## src/rtl/oled_screen_scheduler_pkg.sv

```systemverilog
// oled_screen_scheduler_pkg
// Shared constants and types for the OLED screen scheduler and its helpers.
//   OLED_WIDTH / OLED_HEIGHT / OLED_PIXELS : panel geometry (96x64)
//   COLOR_BLACK                            : RGB565 black
//   sched_state_t                          : scheduler state encoding
//   step_src()                             : next/previous source with wraparound
package oled_screen_scheduler_pkg;

   localparam int          OLED_WIDTH  = 96;
   localparam int          OLED_HEIGHT = 64;
   localparam int          OLED_PIXELS = OLED_WIDTH * OLED_HEIGHT;
   localparam logic [15:0] COLOR_BLACK = 16'h0000;

   typedef enum logic [1:0] {
      SHOW    = 2'd0,
      PENDING = 2'd1,
      BLANK   = 2'd2
   } sched_state_t;

   // Step one source forward (fwd=1) or backward (fwd=0), wrapping in 0..num_src-1.
   function automatic logic [2:0] step_src(input logic [2:0] base,
                                           input logic       fwd,
                                           input int         num_src);
      int nxt;
      if (fwd) nxt = (int'(base) + 1) % num_src;
      else     nxt = (int'(base) + num_src - 1) % num_src;
      return 3'(nxt);
   endfunction

endpackage

```

## src/rtl/oled_screen_scheduler_xy_decode.sv

```systemverilog
// oled_xy_decode
// Splits the OLED driver's linear pixel_index into column/row coordinates.
//   pixel_index : linear index from the OLED driver (row-major)
//   x           : column, pixel_index mod WIDTH (0 when out of range)
//   y           : row, pixel_index / WIDTH (0 when out of range)
//   in_range    : pixel_index < WIDTH*HEIGHT
module oled_xy_decode
   import oled_screen_scheduler_pkg::*;
#(
   parameter int WIDTH  = OLED_WIDTH,
   parameter int HEIGHT = OLED_HEIGHT
) (
   input  logic [12:0] pixel_index,
   output logic [6:0]  x,
   output logic [6:0]  y,
   output logic        in_range
);

   int idx;

   always_comb begin
      idx      = int'(pixel_index);
      in_range = (idx < WIDTH * HEIGHT);
      if (in_range) begin
         x = 7'(idx % WIDTH);
         y = 7'(idx / WIDTH);
      end else begin
         x = '0;
         y = '0;
      end
   end

endmodule

```

## src/rtl/oled_screen_scheduler.sv

```systemverilog
// oled_screen_scheduler
// Shares one 96x64 OLED pixel stream between NUM_SRC renderers. Every screen
// change waits for a frame boundary, then shows one full black frame, then
// switches on the following frame boundary.
//   clock, reset    : pixel clock, asynchronous active-high reset
//   frame_begin     : one-cycle pulse at the start of each frame
//   pixel_index     : current pixel from the OLED driver
//   btn_next/prev   : single-cycle screen change requests
//   demo_en         : auto-cycle through screens every DEMO_FRAMES frames
//   render_data     : packed renderer outputs, source k at [16k+15:16k]
//   x, y            : decoded coordinates shared by all renderers
//   oled_data       : selected pixel, registered (1-cycle latency)
//   active_src      : source currently on screen
//   switching       : a screen change is in progress
module oled_screen_scheduler
   import oled_screen_scheduler_pkg::*;
#(
   parameter int NUM_SRC     = 4,
   parameter int DEFAULT_SRC = 0,
   parameter int DEMO_FRAMES = 120,
   parameter int WIDTH       = OLED_WIDTH,
   parameter int HEIGHT      = OLED_HEIGHT
) (
   input  logic                  clock,
   input  logic                  reset,
   input  logic                  frame_begin,
   input  logic [12:0]           pixel_index,
   input  logic                  btn_next,
   input  logic                  btn_prev,
   input  logic                  demo_en,
   input  logic [NUM_SRC*16-1:0] render_data,
   output logic [6:0]            x,
   output logic [6:0]            y,
   output logic [15:0]           oled_data,
   output logic [2:0]            active_src,
   output logic                  switching
);

   localparam int CNT_W = (DEMO_FRAMES > 1) ? $clog2(DEMO_FRAMES) : 1;

   sched_state_t     state;
   logic [2:0]       target;
   logic [CNT_W-1:0] demo_cnt;
   logic             in_range;
   logic [15:0]      sel_data;
   logic [2:0]       base;
   logic             manual;
   logic             cnt_last;
   logic             demo_fire;
   logic             req_valid;
   logic [2:0]       req_src;

   oled_xy_decode #(
      .WIDTH  (WIDTH),
      .HEIGHT (HEIGHT)
   ) u_xy (
      .pixel_index (pixel_index),
      .x           (x),
      .y           (y),
      .in_range    (in_range)
   );

   always_comb begin
      sel_data = COLOR_BLACK;
      for (int k = 0; k < NUM_SRC; k++) begin
         if (active_src == 3'(k)) sel_data = render_data[16*k +: 16];
      end
   end

   // While a change is in flight, further presses step from the pending
   // target rather than from what is on screen, so repeated presses accumulate.
   always_comb begin
      base      = (state == SHOW) ? active_src : target;
      manual    = btn_next ^ btn_prev;
      cnt_last  = (demo_cnt == CNT_W'(DEMO_FRAMES - 1));
      demo_fire = (state == SHOW) && demo_en && frame_begin && cnt_last;
      req_valid = manual | demo_fire;
      req_src   = step_src(base, manual ? btn_next : 1'b1, NUM_SRC);
   end

   // Demo counter only advances while a screen is steadily shown; the frame
   // boundary that ends a blank frame is not counted.
   always_ff @(posedge clock or posedge reset) begin
      if (reset) begin
         demo_cnt <= '0;
      end else if (manual || !demo_en) begin
         demo_cnt <= '0;
      end else if (state == SHOW && frame_begin) begin
         demo_cnt <= cnt_last ? '0 : demo_cnt + CNT_W'(1);
      end
   end

   // A request taken in SHOW always passes through PENDING first, so the
   // current screen gets at least one complete frame before blanking.
   always_ff @(posedge clock or posedge reset) begin
      if (reset) begin
         state      <= SHOW;
         target     <= 3'(DEFAULT_SRC);
         active_src <= 3'(DEFAULT_SRC);
         switching  <= 1'b0;
      end else begin
         case (state)
            SHOW: begin
               if (req_valid) begin
                  target    <= req_src;
                  state     <= PENDING;
                  switching <= 1'b1;
               end
            end
            PENDING: begin
               if (req_valid) target <= req_src;
               if (frame_begin) state <= BLANK;
            end
            BLANK: begin
               if (req_valid) target <= req_src;
               if (frame_begin) begin
                  active_src <= req_valid ? req_src : target;
                  state      <= SHOW;
                  switching  <= 1'b0;
               end
            end
            default: begin
               state     <= SHOW;
               switching <= 1'b0;
            end
         endcase
      end
   end

   always_ff @(posedge clock or posedge reset) begin
      if (reset) begin
         oled_data <= COLOR_BLACK;
      end else if (state == BLANK || !in_range) begin
         oled_data <= COLOR_BLACK;
      end else begin
         oled_data <= sel_data;
      end
   end

endmodule

```

## config.mk

```make
export PLATFORM = ihp-sg13g2
export DESIGN_NAME = oled_screen_scheduler
export DESIGN_NICKNAME = d
export VERILOG_FILES = /design/src/rtl/oled_screen_scheduler_pkg.sv /design/src/rtl/oled_screen_scheduler_xy_decode.sv /design/src/rtl/oled_screen_scheduler.sv
export SDC_FILE = /design/constraint.sdc
export NUM_CORES = 1
export LEC_CHECK = 0
export BUFFER_PORTS_ARGS = -buffer_cell sg13g2_buf_2
export CAP_MARGIN = 10
export CELL_PAD_IN_SITES_DETAIL_PLACEMENT = 0
export CELL_PAD_IN_SITES_GLOBAL_PLACEMENT = 1
export CORE_UTILIZATION = 38
export DETAILED_ROUTE_END_ITERATION = 6
export PLACE_DENSITY = 0.93
export RECOVER_POWER = 100
export SYNTH_ARGS = -nofsm -noshare
export SYNTH_HDL_FRONTEND = slang
export SYNTH_SLANG_ARGS = --single-unit
```

## constraint.sdc

```tcl
create_clock -name clock -period 1.8 [get_ports clock]
set_clock_uncertainty 0.1 [all_clocks]
set_input_delay 0.18 -clock clock [delete_from_list [all_inputs] [get_ports clock]]
set_output_delay 0.18 -clock clock [all_outputs]
set_load 0.02 [all_outputs]
```

==> metrics.md, run 1 <==
| Metric | Value |
|---|---|
| Clock Path Buffers | 2 |
| Worst Path Max Fanout | 8 |
| # port buffers | between 100 and 150 |
| Clk sinks | 32 |
| Multi-input gate area | between 2000 and 3000 um2 |
| Post-layout minimum cycle time | approximately 1.7 ns |
| Worst-path clk slew | about 0.04 ns |
| P_leak | ~400 nW |
| GR Overflow Total | 0 |
| Final TNS setup | 0 ns |
| Reg2Reg Launch Point | state[0]$_DFFE_PP0P_ |
| Area Growth Syn to Fin | 24.82% |
| Max-slew violations | 0 |
| Final hold slack | about 0.13 ns |
| DR WL Metal3 | between 4000 and 5000 um |
| Hold Path Class | in2reg |
| Final number of hold-violating endpoints | 0 |
| Share of cells above drive strength 1 | between 20% and 30% |
| Register area share after synthesis | a little over a third |
| Outcome | completed |
| Global-route wire length before repair | about 16000 um |
| Synth Register Bits | 32 |
| Arrival @ worst endpoint | around 1.4 ns |
| Reg area | approximately 1600 um2 |
| Core Box Area | 11330 um2 |
| Per-cell routed wire length | 25.64 um |
| Initial antenna violation count | 0 |
| Worst slew pin tran | roughly 0.37 ns |
| Die H | 142.5 um |
| CTS tree | done |
| Required time at the endpoint of the critical path | about 1.5 ns |
| DRC | 0 |
| Cts hold-fix bufs | 0 |
| Worst slew margin | between 80% and 90% |
| Via density | between 6 and 7 |
| Worst setup startpoint | pixel_index[10] |
| Metal2 WL | 6105 um |
| Die area | 20310 um2 |
| Root Driver | buf_4 |
| Post-DP HPWL | 9088 um |
| # IOs | 117 |
| CTS HTree Levels | 3 |
| Post-Syn Nets | about 360 |
| Most frequent cells in the layout | buf_2, buf_1, dfrbpq_1 |
| Starting Density | roughly two fifths |
| Largest net degree at the start of global routing | 9 |
| GPL Wtd Cong | 0.5164 |
| Pins over their fanout limit | 0 |
| Post-synthesis cell type count | 35 |
| Routed Wire Length | between 10000 and 15000 um |
| CP Class | in2out |
| PwrDens | between 500 and 600 nW/um2 |
| Layout fillers | between 600 and 700 |
| Max Clk Rate | between 600 and 700 MHz |
| Synth warnings | 1 |
| CTS buffer count | 9 |
| # diodes | 0 |
| Initial DRC count | about 180 |
| Post CTS Setup Buffer Count | 0 |
| Drt first pass iters | 4 |
| Nets | about 500 |
| Antenna Nets Post-Route | 0 |
| Die width | 142.5 um |
| Peak supply drop | between 6000 and 7000 uV |
| Commonest non-fill, non-tap cell in the layout | buf_2 |
| Worst setup EP type | output port |
| Syn Inst Count | between 200 and 300 |
| Number of global-route vias before repair | 2489 |
| RSZ-0062 raised after global routing | false |
| Vias | approximately 2500 |
| Endpoints failing setup | 0 |
| Tap Cells | 0 |
| Metal4 Wirelength | between 150 and 200 um |
| Mapped Area | between 4000 and 5000 um2 |
| Period utilisation layout | ~90% |
| Max-Cap Viols | 0 |
| Row count | 28 |
| HP Start | demo_en |
| Total track usage | 6.937% |
| Top FF cell, synth | dfrbpq_1 |
| Worst-Skew Late Latency | roughly 0.22 ns |
| Mean Syn Cell Area | 15.74 um2 |
| CP startpoint kind | input port |
| Cts repair resizes | 0 |
==> critical path: stages <==
cell and delay, ns:
buf_2 0.09, buf_2 0.13, nor2b_2 0.10, a22oi_1 0.12
nand2b_1 0.10, a22oi_1 0.21, nor3_2 0.10, a21o_1 0.12
o21ai_1 0.11, buf_2 0.13
==> per-stage QoR <==
stage / instance area (um2) / utilization (%) / setup slack [ns] / total power [W] / std cells
2_1_floorplan: 4393 / - / 0.3923 / 0.002358 / 279
3_5_place_dp: 5420 / 47.84 / 0.1736 / 0.002738 / 402
5_1_grt: 5483 / 48.40 / 0.001210 / 0.003184 / 411
4_1_cts: 5550 / 48.99 / 0.1678 / 0.003075 / 411
6_report: 5483 / 48.40 / 0.1362 / 0.003014 / 411
3_3_place_gp: 5420 / 47.84 / 0.2256 / 0.002720 / 402
==> layout make-up <==
cell class	instances	share of cell area, %
Timing Repair Buffer	141	21.64
Sequential cell	32	28.59
Inverter	11	1.092
Multi-Input combinational cell	217	46.16
Tie cell	1	0.1324
Clock buffer	9	2.383
==> where the power goes <==
| part | internal (W) | switching (W) | total, W |
|---|---|---|---|
| combinational | 0.000672 | 0.000623 | 0.00130 |
| clock | 0.000182 | 0.000152 | 0.000334 |
| sequential | 0.00129 | 0.0000898 | 0.00138 |
==> flip-flops by register name (all words and copies together) (netlist names) <==
register    cells
oled_data      16
switching       1
active_src      3
state           2
target          3
demo_cnt        7
==> cells by family (layout without fill, tap and decap cells) <==
logic type,Yosys count,count (layout),synth area share [%]
simple gates,126,126,25.73
compound gates,64,64,14.37
flops,32,32,35.69
buf+inv,29,161,6.196
mux,20,20,15.53
xor+xnor,7,7,2.313
other cells,1,1,0.1652
==> synth_stat cells, types with 6 or more instances <==
library cell | instances | area (um2)
a21oi_1 | 26 | 235.9
a22oi_1 | 8 | 86.79
and2_1 | 22 | 199.6
buf_1 | 8 | 58.06
buf_2 | 6 | 54.43
dfrbpq_1 | 32 | 1568
inv_1 | 10 | 54.43
mux4_1 | 16 | 609.6
nand2_1 | 21 | 152.4
nand2b_1 | 9 | 81.65
nor2_1 | 27 | 196.0
nor2b_1 | 8 | 72.58
nor3_1 | 11 | 99.79
o21ai_1 | 22 | 199.6
or2_1 | 6 | 54.43
==> path summary, 6_finish.rpt <==
| check | to | cells past startpoint | slack (ns) |
|---|---|---|---|
| min | demo_cnt[6]$_DFFE_PP0P_ | 3 | 0.13 |
| min reg2reg | target[2]$_DFFE_PP0P_ | 1 | 0.18 |
| min in group asynchronous | active_src[2]$_DFFE_PP0P_ | 2 | 0.21 |
| max in group asynchronous | oled_data[6]$_DFF_PP0_ | 4 | 0.93 |
| max | x[5] | 10 | 0.14 |
| max reg2reg | target[0]$_DFFE_PP0P_ | 7 | 0.26 |
==> per-layer routing <==
layer   vias to the layer above  part of all wire, %  global-route usage (%)
Metal5                        -                0.076                       0
Metal2                     1159                   58                   18.76
Metal3                       33                   40                   10.01
Metal1                     1292                    -                       -
Metal4                        2                  1.5                       0
(Power assumes the default switching activity.)
==> inputs of run 2 (changes only) <==
==> constraint.sdc (replaced) <==
create_clock -name clock -period 1.8 [get_ports clock]
set_clock_uncertainty 0.1 [all_clocks]
set_input_delay 0.18 -clock clock [delete_from_list [all_inputs] [get_ports clock]]
set_output_delay 0.18 -clock clock [all_outputs]
set_load 0.005 [all_outputs]
==> metrics.md, run 2 (synthesis results as in run 1) <==
| Metric | Value |
|---|---|
| Die H | 142.5 um (unchanged) |
| P_leak | 386.4 nW (-1.9%) |
| Max-slew violations | 0 (unchanged) |
| Initial DRC count | 215 (+20%) |
| Max Clk Rate | 617.6 MHz (+2.8%) |
| Core Box Area | 11330 um2 (unchanged) |
| Routed Wire Length | 10710 um (+1.7%) |
| Most flops, register | oled_data |
| HP Start | demo_en |
| Worst-Skew Late Latency | 0.21 ns (about the same) |
| Reg2Reg Launch Point | state[0]$_DFFE_PP0P_ |
| Worst slew margin | 85.55% (+0.35 points) |
| Initial antenna violation count | 0 (unchanged) |
| Tap Cells | 0 (unchanged) |
| Nets | 496 (unchanged) |
| Worst slew pin tran | 0.3624 ns (-0.008812 ns) |
| Endpoints failing setup | 0 (unchanged) |
| CTS buffer count | 9 (unchanged) |
| Hold Path Class | in2reg |
| Share of cells above drive strength 1 | 25.30% (-0.24 points) |
| Required time at the endpoint of the critical path | 1.52 ns (about the same) |
| CTS HTree Levels | 3 (unchanged) |
| # diodes | 0 (unchanged) |
| Clock Path Buffers | 2 (unchanged) |
| Outcome | completed |
| Total track usage | 7.013% (+0.075 points) |
| Final TNS setup | 0 ns (unchanged) |
| Number of flip-flops in the largest register | 16 (unchanged) |
| PwrDens | 529.0 nW/um2 (-3.8%) |
| Worst-path clk slew | 0.04 ns (about the same) |
| Post-layout minimum cycle time | 1.619 ns (-0.04473 ns) |
| Number of global-route vias before repair | 2436 (-2.1%) |
| Antenna Nets Post-Route | 0 (unchanged) |
| Area Growth Syn to Fin | 24.66% |
| Post-DP HPWL | 9104 um (+0.17%) |
| RSZ-0062 raised after global routing | false |
| # port buffers | 115 (unchanged) |
| Final hold slack | 0.1428 ns (+0.01385 ns) |
| Via density | 6.022 (-0.44%) |
| GPL Wtd Cong | 0.5168 (about the same) |
| Final number of hold-violating endpoints | 0 (unchanged) |
| Starting Density | 38.77% (unchanged) |
| Worst Path Max Fanout | 7 (-1) |
| # IOs | 117 (unchanged) |
| CP startpoint kind | input port |
| Clk sinks | 32 (unchanged) |
| CTS tree | done |
| Worst setup startpoint | pixel_index[9] |
| Post CTS Setup Buffer Count | 0 (unchanged) |
| Root Driver | buf_4 |
| Vias | 2475 (-0.44%) |
| Post-route insts no fill | 411 (unchanged) |
| CP Class | in2out |
| Pins over their fanout limit | 0 (unchanged) |
| Per-cell routed wire length | 26.07 um (+1.7%) |
| Worst setup EP type | output port |
| Most frequent cells in the layout | buf_2, buf_1, dfrbpq_1 |
| Max-Cap Viols | 0 (unchanged) |
| DRC | 0 (unchanged) |
| DP Cell Count | 402 (unchanged) |
| Tot Pwr | 0.002897 W (-3.9%) |
| Drt first pass iters | 5 (+1) |
| Die width | 142.5 um (unchanged) |
| GR Overflow Total | 0 (unchanged) |
| Peak supply drop | 6586 uV (-3.5%) |
| Commonest non-fill, non-tap cell in the layout | buf_2 |
| Period utilisation layout | 89.95% (-2.5 points) |
| Die area | 20310 um2 (unchanged) |
| Global-route wire length before repair | 16160 um (+0.94%) |
| Arrival @ worst endpoint | 1.34 ns (-0.04 ns) |
| Largest net degree at the start of global routing | 9 (unchanged) |
| Row count | 28 (unchanged) |
| Largest regs | oled_data (16), demo_cnt (7) |
[run 2: cell types whose count changed in the layout (fill, tap and decap cells not counted)]
cell and delta:
nor3_2 -1, nor3_1 +1
[run 2: area by class of cell]
type	count	area, um2
Clock buffer	9	130.6
Multi-Input combinational cell	217	2524
Tie cell	1	7.258
Sequential cell	32	1568
Fill cell	717	5853
Inverter	11	59.88
Timing Repair Buffer	141	1187
[run 2: stage by stage]
stage / setup WS (ns) / utilization (%) / area [um2]
after floorplan: 0.4929 / - / 4393
after global placement: 0.2056 / 47.79 / 5414
after detailed placement: 0.1384 / 47.79 / 5414
after CTS: 0.1377 / 48.94 / 5545
after global routing: 0.04388 / 48.33 / 5476
final: 0.1809 / 48.33 / 5476
[run 2: power breakdown]
part / switching (W) / total [W] / internal [W]
logic: 0.000512 / 0.00118 / 0.000671
clock network: 0.000150 / 0.000333 / 0.000182
registers: 0.0000867 / 0.00138 / 0.00129
[run 2: final timing paths]
check                                     endpoint  slack [ns]  cells after the start
min in group asynchronous   oled_data[0]$_DFF_PP0_        0.21                      2
max                                           x[5]        0.18                     10
max reg2reg                  target[0]$_DFFE_PP0P_        0.21                      7
max in group asynchronous  oled_data[15]$_DFF_PP0_        0.94                      4
min                        demo_cnt[6]$_DFFE_PP0P_        0.14                      3
min reg2reg                  target[2]$_DFFE_PP0P_        0.18                      1
[run 2: routing by layer]
layer | track usage, % | wire, um | part of all wire [%] | up-vias
Metal4 | 0.1383 | 386 | 3.6 | 0
Metal5 | 0 | 0 | 0 | -
Metal2 | 18.83 | 6039 | 56 | 1101
Metal1 | - | - | - | 1287
Metal3 | 10.12 | 4288 | 40 | 87
[run 2: worst max-delay path, stage by stage]
cell and delay [ns]:
buf_2 0.10, buf_2 0.13, nand2_1 0.08, nor2_1 0.09
a22oi_1 0.11, a22oi_1 0.20, nor3_1 0.11, a21o_1 0.13
o21ai_1 0.10, buf_2 0.10
[run 2: what timing repair did]
item | CTS | global route
gates resized for setup | 0 | 2
endpoints found under the setup margin | 0 | 1
hold buffers | 0 | 0
==> inputs of run 3 (changes only) <==
--- a/config.mk
+++ b/config.mk
@@ -5,13 +5,14 @@
 export SDC_FILE = /design/constraint.sdc
 export NUM_CORES = 1
 export LEC_CHECK = 0
+export ABC_AREA = 1
 export BUFFER_PORTS_ARGS = -buffer_cell sg13g2_buf_2
 export CAP_MARGIN = 10
 export CELL_PAD_IN_SITES_DETAIL_PLACEMENT = 0
 export CELL_PAD_IN_SITES_GLOBAL_PLACEMENT = 1
-export CORE_UTILIZATION = 38
+export CORE_UTILIZATION = 34
 export DETAILED_ROUTE_END_ITERATION = 6
-export PLACE_DENSITY = 0.93
+export PLACE_DENSITY = 0.92
 export RECOVER_POWER = 100
 export SYNTH_ARGS = -nofsm -noshare
 export SYNTH_HDL_FRONTEND = slang
==> metrics.md, run 3 <==
| Metric | Value |
|---|---|
| Worst slew margin | 82.01% (-3.5 points) |
| Sw power | 0.0007590 W (+1.3%) |
| Buf+Inv Stages, Crit Path | 4 (+1) |
| Die width | 136.9 um (-3.9%) |
| Worst-path clk slew | 0.03 ns (about the same) |
| CTS HTree Levels | 3 (unchanged) |
| Starting Density | 35.49% (-3.3 points) |
| CP Class | in2out |
| Routed Wire Length | 9554 um (-11%) |
| Yosys top cell by area | dfrbpq_1 |
| Arrival @ worst endpoint | 1.44 ns (+0.10 ns) |
| Share of cells above drive strength 1 | 31.23% (+5.9 points) |
| DRC | 0 (unchanged) |
| Register area share after synthesis | 44.38% (+8.7 points) |
| Worst Path Max Fanout | 4 (-3) |
| Number of global-route vias before repair | 2180 (-11%) |
| Endpoints failing setup | 0 (unchanged) |
| Required time at the endpoint of the critical path | 1.52 ns (about the same) |
| Tap Cells | 0 (unchanged) |
| Post-Syn Nets | 339 (-6.4%) |
| Most frequent cell after synthesis | a21oi_1 |
| Post-layout minimum cycle time | 1.720 ns (+0.1004 ns) |
| # diodes | 0 (unchanged) |
| RSZ-0062 raised after global routing | true |
| Drt first pass iters | 4 (-1) |
| Hold Path Class | in2reg |
| Most frequent cells after synthesis | a21oi_1, dfrbpq_1, nor2b_1, nand2_1, inv_1 |
| Pins over their fanout limit | 0 (unchanged) |
| Clock Power Share | 13.0% (+1.5 points) |
| Sw Ratio | 29.17% (+3.3 points) |
| Worst setup EP type | output port |
| Max-slew violations | 0 (unchanged) |
| Die area | 18750 um2 (-7.7%) |
| Total track usage | 6.644% (-0.37 points) |
| Top FF cell, synth | dfrbpq_1 |
| Commonest non-fill, non-tap cell in the layout | buf_2 |
| Worst setup margin | 0.08048 ns (-0.1004 ns) |
| Final hold slack | 0.07799 ns (-0.06485 ns) |
| Clock Path Buffers | 2 (unchanged) |
| Outcome | completed |
| Post-synthesis cell type count | 22 (-37%) |
| CTS buffer count | 9 (unchanged) |
| Yosys top cell area share | 44.38% (+8.7 points) |
| Max-Cap Viols | 0 (unchanged) |
| Synth area leaders | dfrbpq_1, a21oi_1, nor2b_1, a22oi_1, nand2_1 |
| Largest regs | oled_data (16), demo_cnt (7) |
| Root Driver | buf_4 |
| Sequential power share | 51.6% (+3.9 points) |
| Mapped Area | 3533 um2 (-20%) |
| Nets | 482 (-2.8%) |
| Worst slew pin tran | 0.4510 ns (+0.08862 ns) |
| Antenna Nets Post-Route | 0 (unchanged) |
| GPL Wtd Cong | 0.5607 (+8.5%) |
| Cell mode on critical path | nand2_2 |
| Syn Inst Count | 256 (-8.2%) |
| GR Overflow Total | 0 (unchanged) |
| Number of flip-flops in the largest register | 16 (unchanged) |
| CP max stage cell | nand3_1 |
| Most flops, register | oled_data |
| Per-cell routed wire length | 24.07 um (-7.7%) |
| Global-route wire length before repair | 14020 um (-13%) |
| Peak supply drop | 5233 uV (-21%) |
| # port buffers | 115 (unchanged) |
| Dpl ws | 0.05971 ns (-0.07868 ns) |
| FF-to-FF setup slack | 0.35 ns (+0.14 ns) |
| Comb power frac | 35.3% (-5.5 points) |
| Row count | 26 (-7.1%) |
| Final number of hold-violating endpoints | 0 (unchanged) |
| Clk sinks | 32 (unchanged) |
| CTS tree | done |
| Die H | 136.9 um (-3.9%) |
| # IOs | 117 (unchanged) |
| Period utilisation layout | 95.53% (+5.6 points) |
| P_leak | 340.4 nW (-12%) |
| Initial DRC count | 69 (-68%) |
| Synth warnings | 1 (unchanged) |
| Initial antenna violation count | 0 (unchanged) |
| CP startpoint kind | input port |
| Synth Register Bits | 32 (unchanged) |
| Layout fillers | 617 (-14%) |
| CP cell instances | buf_8 > inv_4 > nand3_1 > nand2_2 > nand2_2 > nand2_2 > nand2_2 > nand3_1 > buf_4 > nand3_1 > nand2_1 > nand3_1 > nand2_1 > nand2_2 > nor2b_1 > nor2b_1 > nor2_1 > buf_2 |
| Area Growth Syn to Fin | 38.83% |
| PwrDens | 530.5 nW/um2 (+0.28%) |
| P_int | 0.001842 W (-14%) |
| Mean Syn Cell Area | 13.80 um2 (-12%) |
| Max Clk Rate | 581.6 MHz (-5.8%) |
| Vias | 2212 (-11%) |
| Post-DP HPWL | 8053 um (-12%) |
| CP delay by family, top | simple AND/OR/NAND/NOR gates |
| Via density | 5.572 (-7.5%) |
| Most frequent cells in the layout | buf_2, buf_1, a21oi_1 |
| Core Box Area | 9954 um2 (-12%) |
| CP max stage delay | 0.13 ns (-0.07 ns) |
| Worst-Skew Late Latency | 0.22 ns (about the same) |
| Tot Pwr | 0.002602 W (-10%) |
| Largest net degree at the start of global routing | 9 (unchanged) |
==> run 3: cell types whose count changed after synthesis, sizes merged, moves of 12 or more <==
| cell | change |
|---|---|
| a21oi | +16 |
| and2 | -21 |
| inv | +13 |
| mux4 | -16 |
| nand2 | +17 |
| nand3 | +14 |
| nor2b | +15 |
| o21ai | -12 |
==> run 3: worst register-to-register path, stage by stage (launching register included) <==
cell and delay [ns]:
dfrbpq_1 0.22, nor2_1 0.21, inv_1 0.07, nor2_1 0.16, nor2_1 0.11, inv_1 0.07
and3_1 0.15, nand2_1 0.07, inv_1 0.05, nor2_1 0.04, nor3_1 0.08
==> run 3: logic make-up after synthesis <==
logic type	Yosys count	share of synthesized area [%]
buffers and inverters	33	5.908
muxes	1	0.5137
DFF	32	44.38
xor gates and xnor gates	3	1.233
AOI/OAI and AO/OA	71	19.24
and+or+nand+nor	115	28.51
other	1	0.2055
==> run 3: power by group through the flow <==
stage / sequential (W) / clock [W] / combinational (W)
after global routing: 0.00136 / 0.000376 / 0.00103
after detailed placement: 0.00136 / 0 / 0.000939
after floorplan: 0.00135 / 0 / 0.000527
after global placement: 0.00135 / 0 / 0.000921
final: 0.00134 / 0.000339 / 0.000919
after CTS: 0.00135 / 0.000346 / 0.000942
==> run 3: what timing repair did <==
action / 4_1_cts / 5_1_grt
setup buffers: 0 / 9
setup endpoints to repair: 0 / 3
endpoints found under the hold margin: 0 / 1
hold buffers: 0 / 1
gates resized for setup: 0 / 13
==> run 3: area by class of cell <==
| class | count | area, um2 | share of cell area (%) |
|---|---|---|---|
| Clock buffer | 9 | 130.6 | 2.664 |
| Tie cell | 1 | 7.258 | 0.1480 |
| Inverter | 24 | 154.2 | 3.145 |
| Timing Repair Buffer | 141 | 1277 | 26.05 |
| Multi-Input combinational cell | 190 | 1767 | 36.03 |
| Sequential cell | 32 | 1568 | 31.96 |
==> run 3: worst paths after layout <==
check | startpoint | to | depth (start not counted)
worst max register to register | state[0]$_DFFE_PP0P_ | demo_cnt[6]$_DFFE_PP0P_ | 10
worst min-delay path | render_data[31] | oled_data[15]$_DFF_PP0_ | 3
min in group asynchronous | reset | oled_data[11]$_DFF_PP0_ | 2
max in group asynchronous | reset | demo_cnt[5]$_DFFE_PP0P_ | 4
worst min register to register | target[2]$_DFFE_PP0P_ | target[2]$_DFFE_PP0P_ | 1
worst max-delay path | pixel_index[10] | x[6] | 18
==> run 3: stage by stage <==
stage                     area, um2  utilization, %  setup TNS, ns  cells
after floorplan                3533               -              0    256
after global placement         4630           46.52              0    378
after detailed placement       4630           46.52              0    378
after CTS                      4761           47.83              0    387
after global routing           4904           49.27       -0.09208    397
final                          4904           49.27              0    397
==> run 3: layer usage <==
layer   GRT usage, %  vias to the layer above  routed length, um
Metal5             0                        -                  0
Metal4        0.2938                        0                368
Metal3         10.04                       72               3838
Metal2         17.16                      957               5348
Metal1             -                     1183                  -
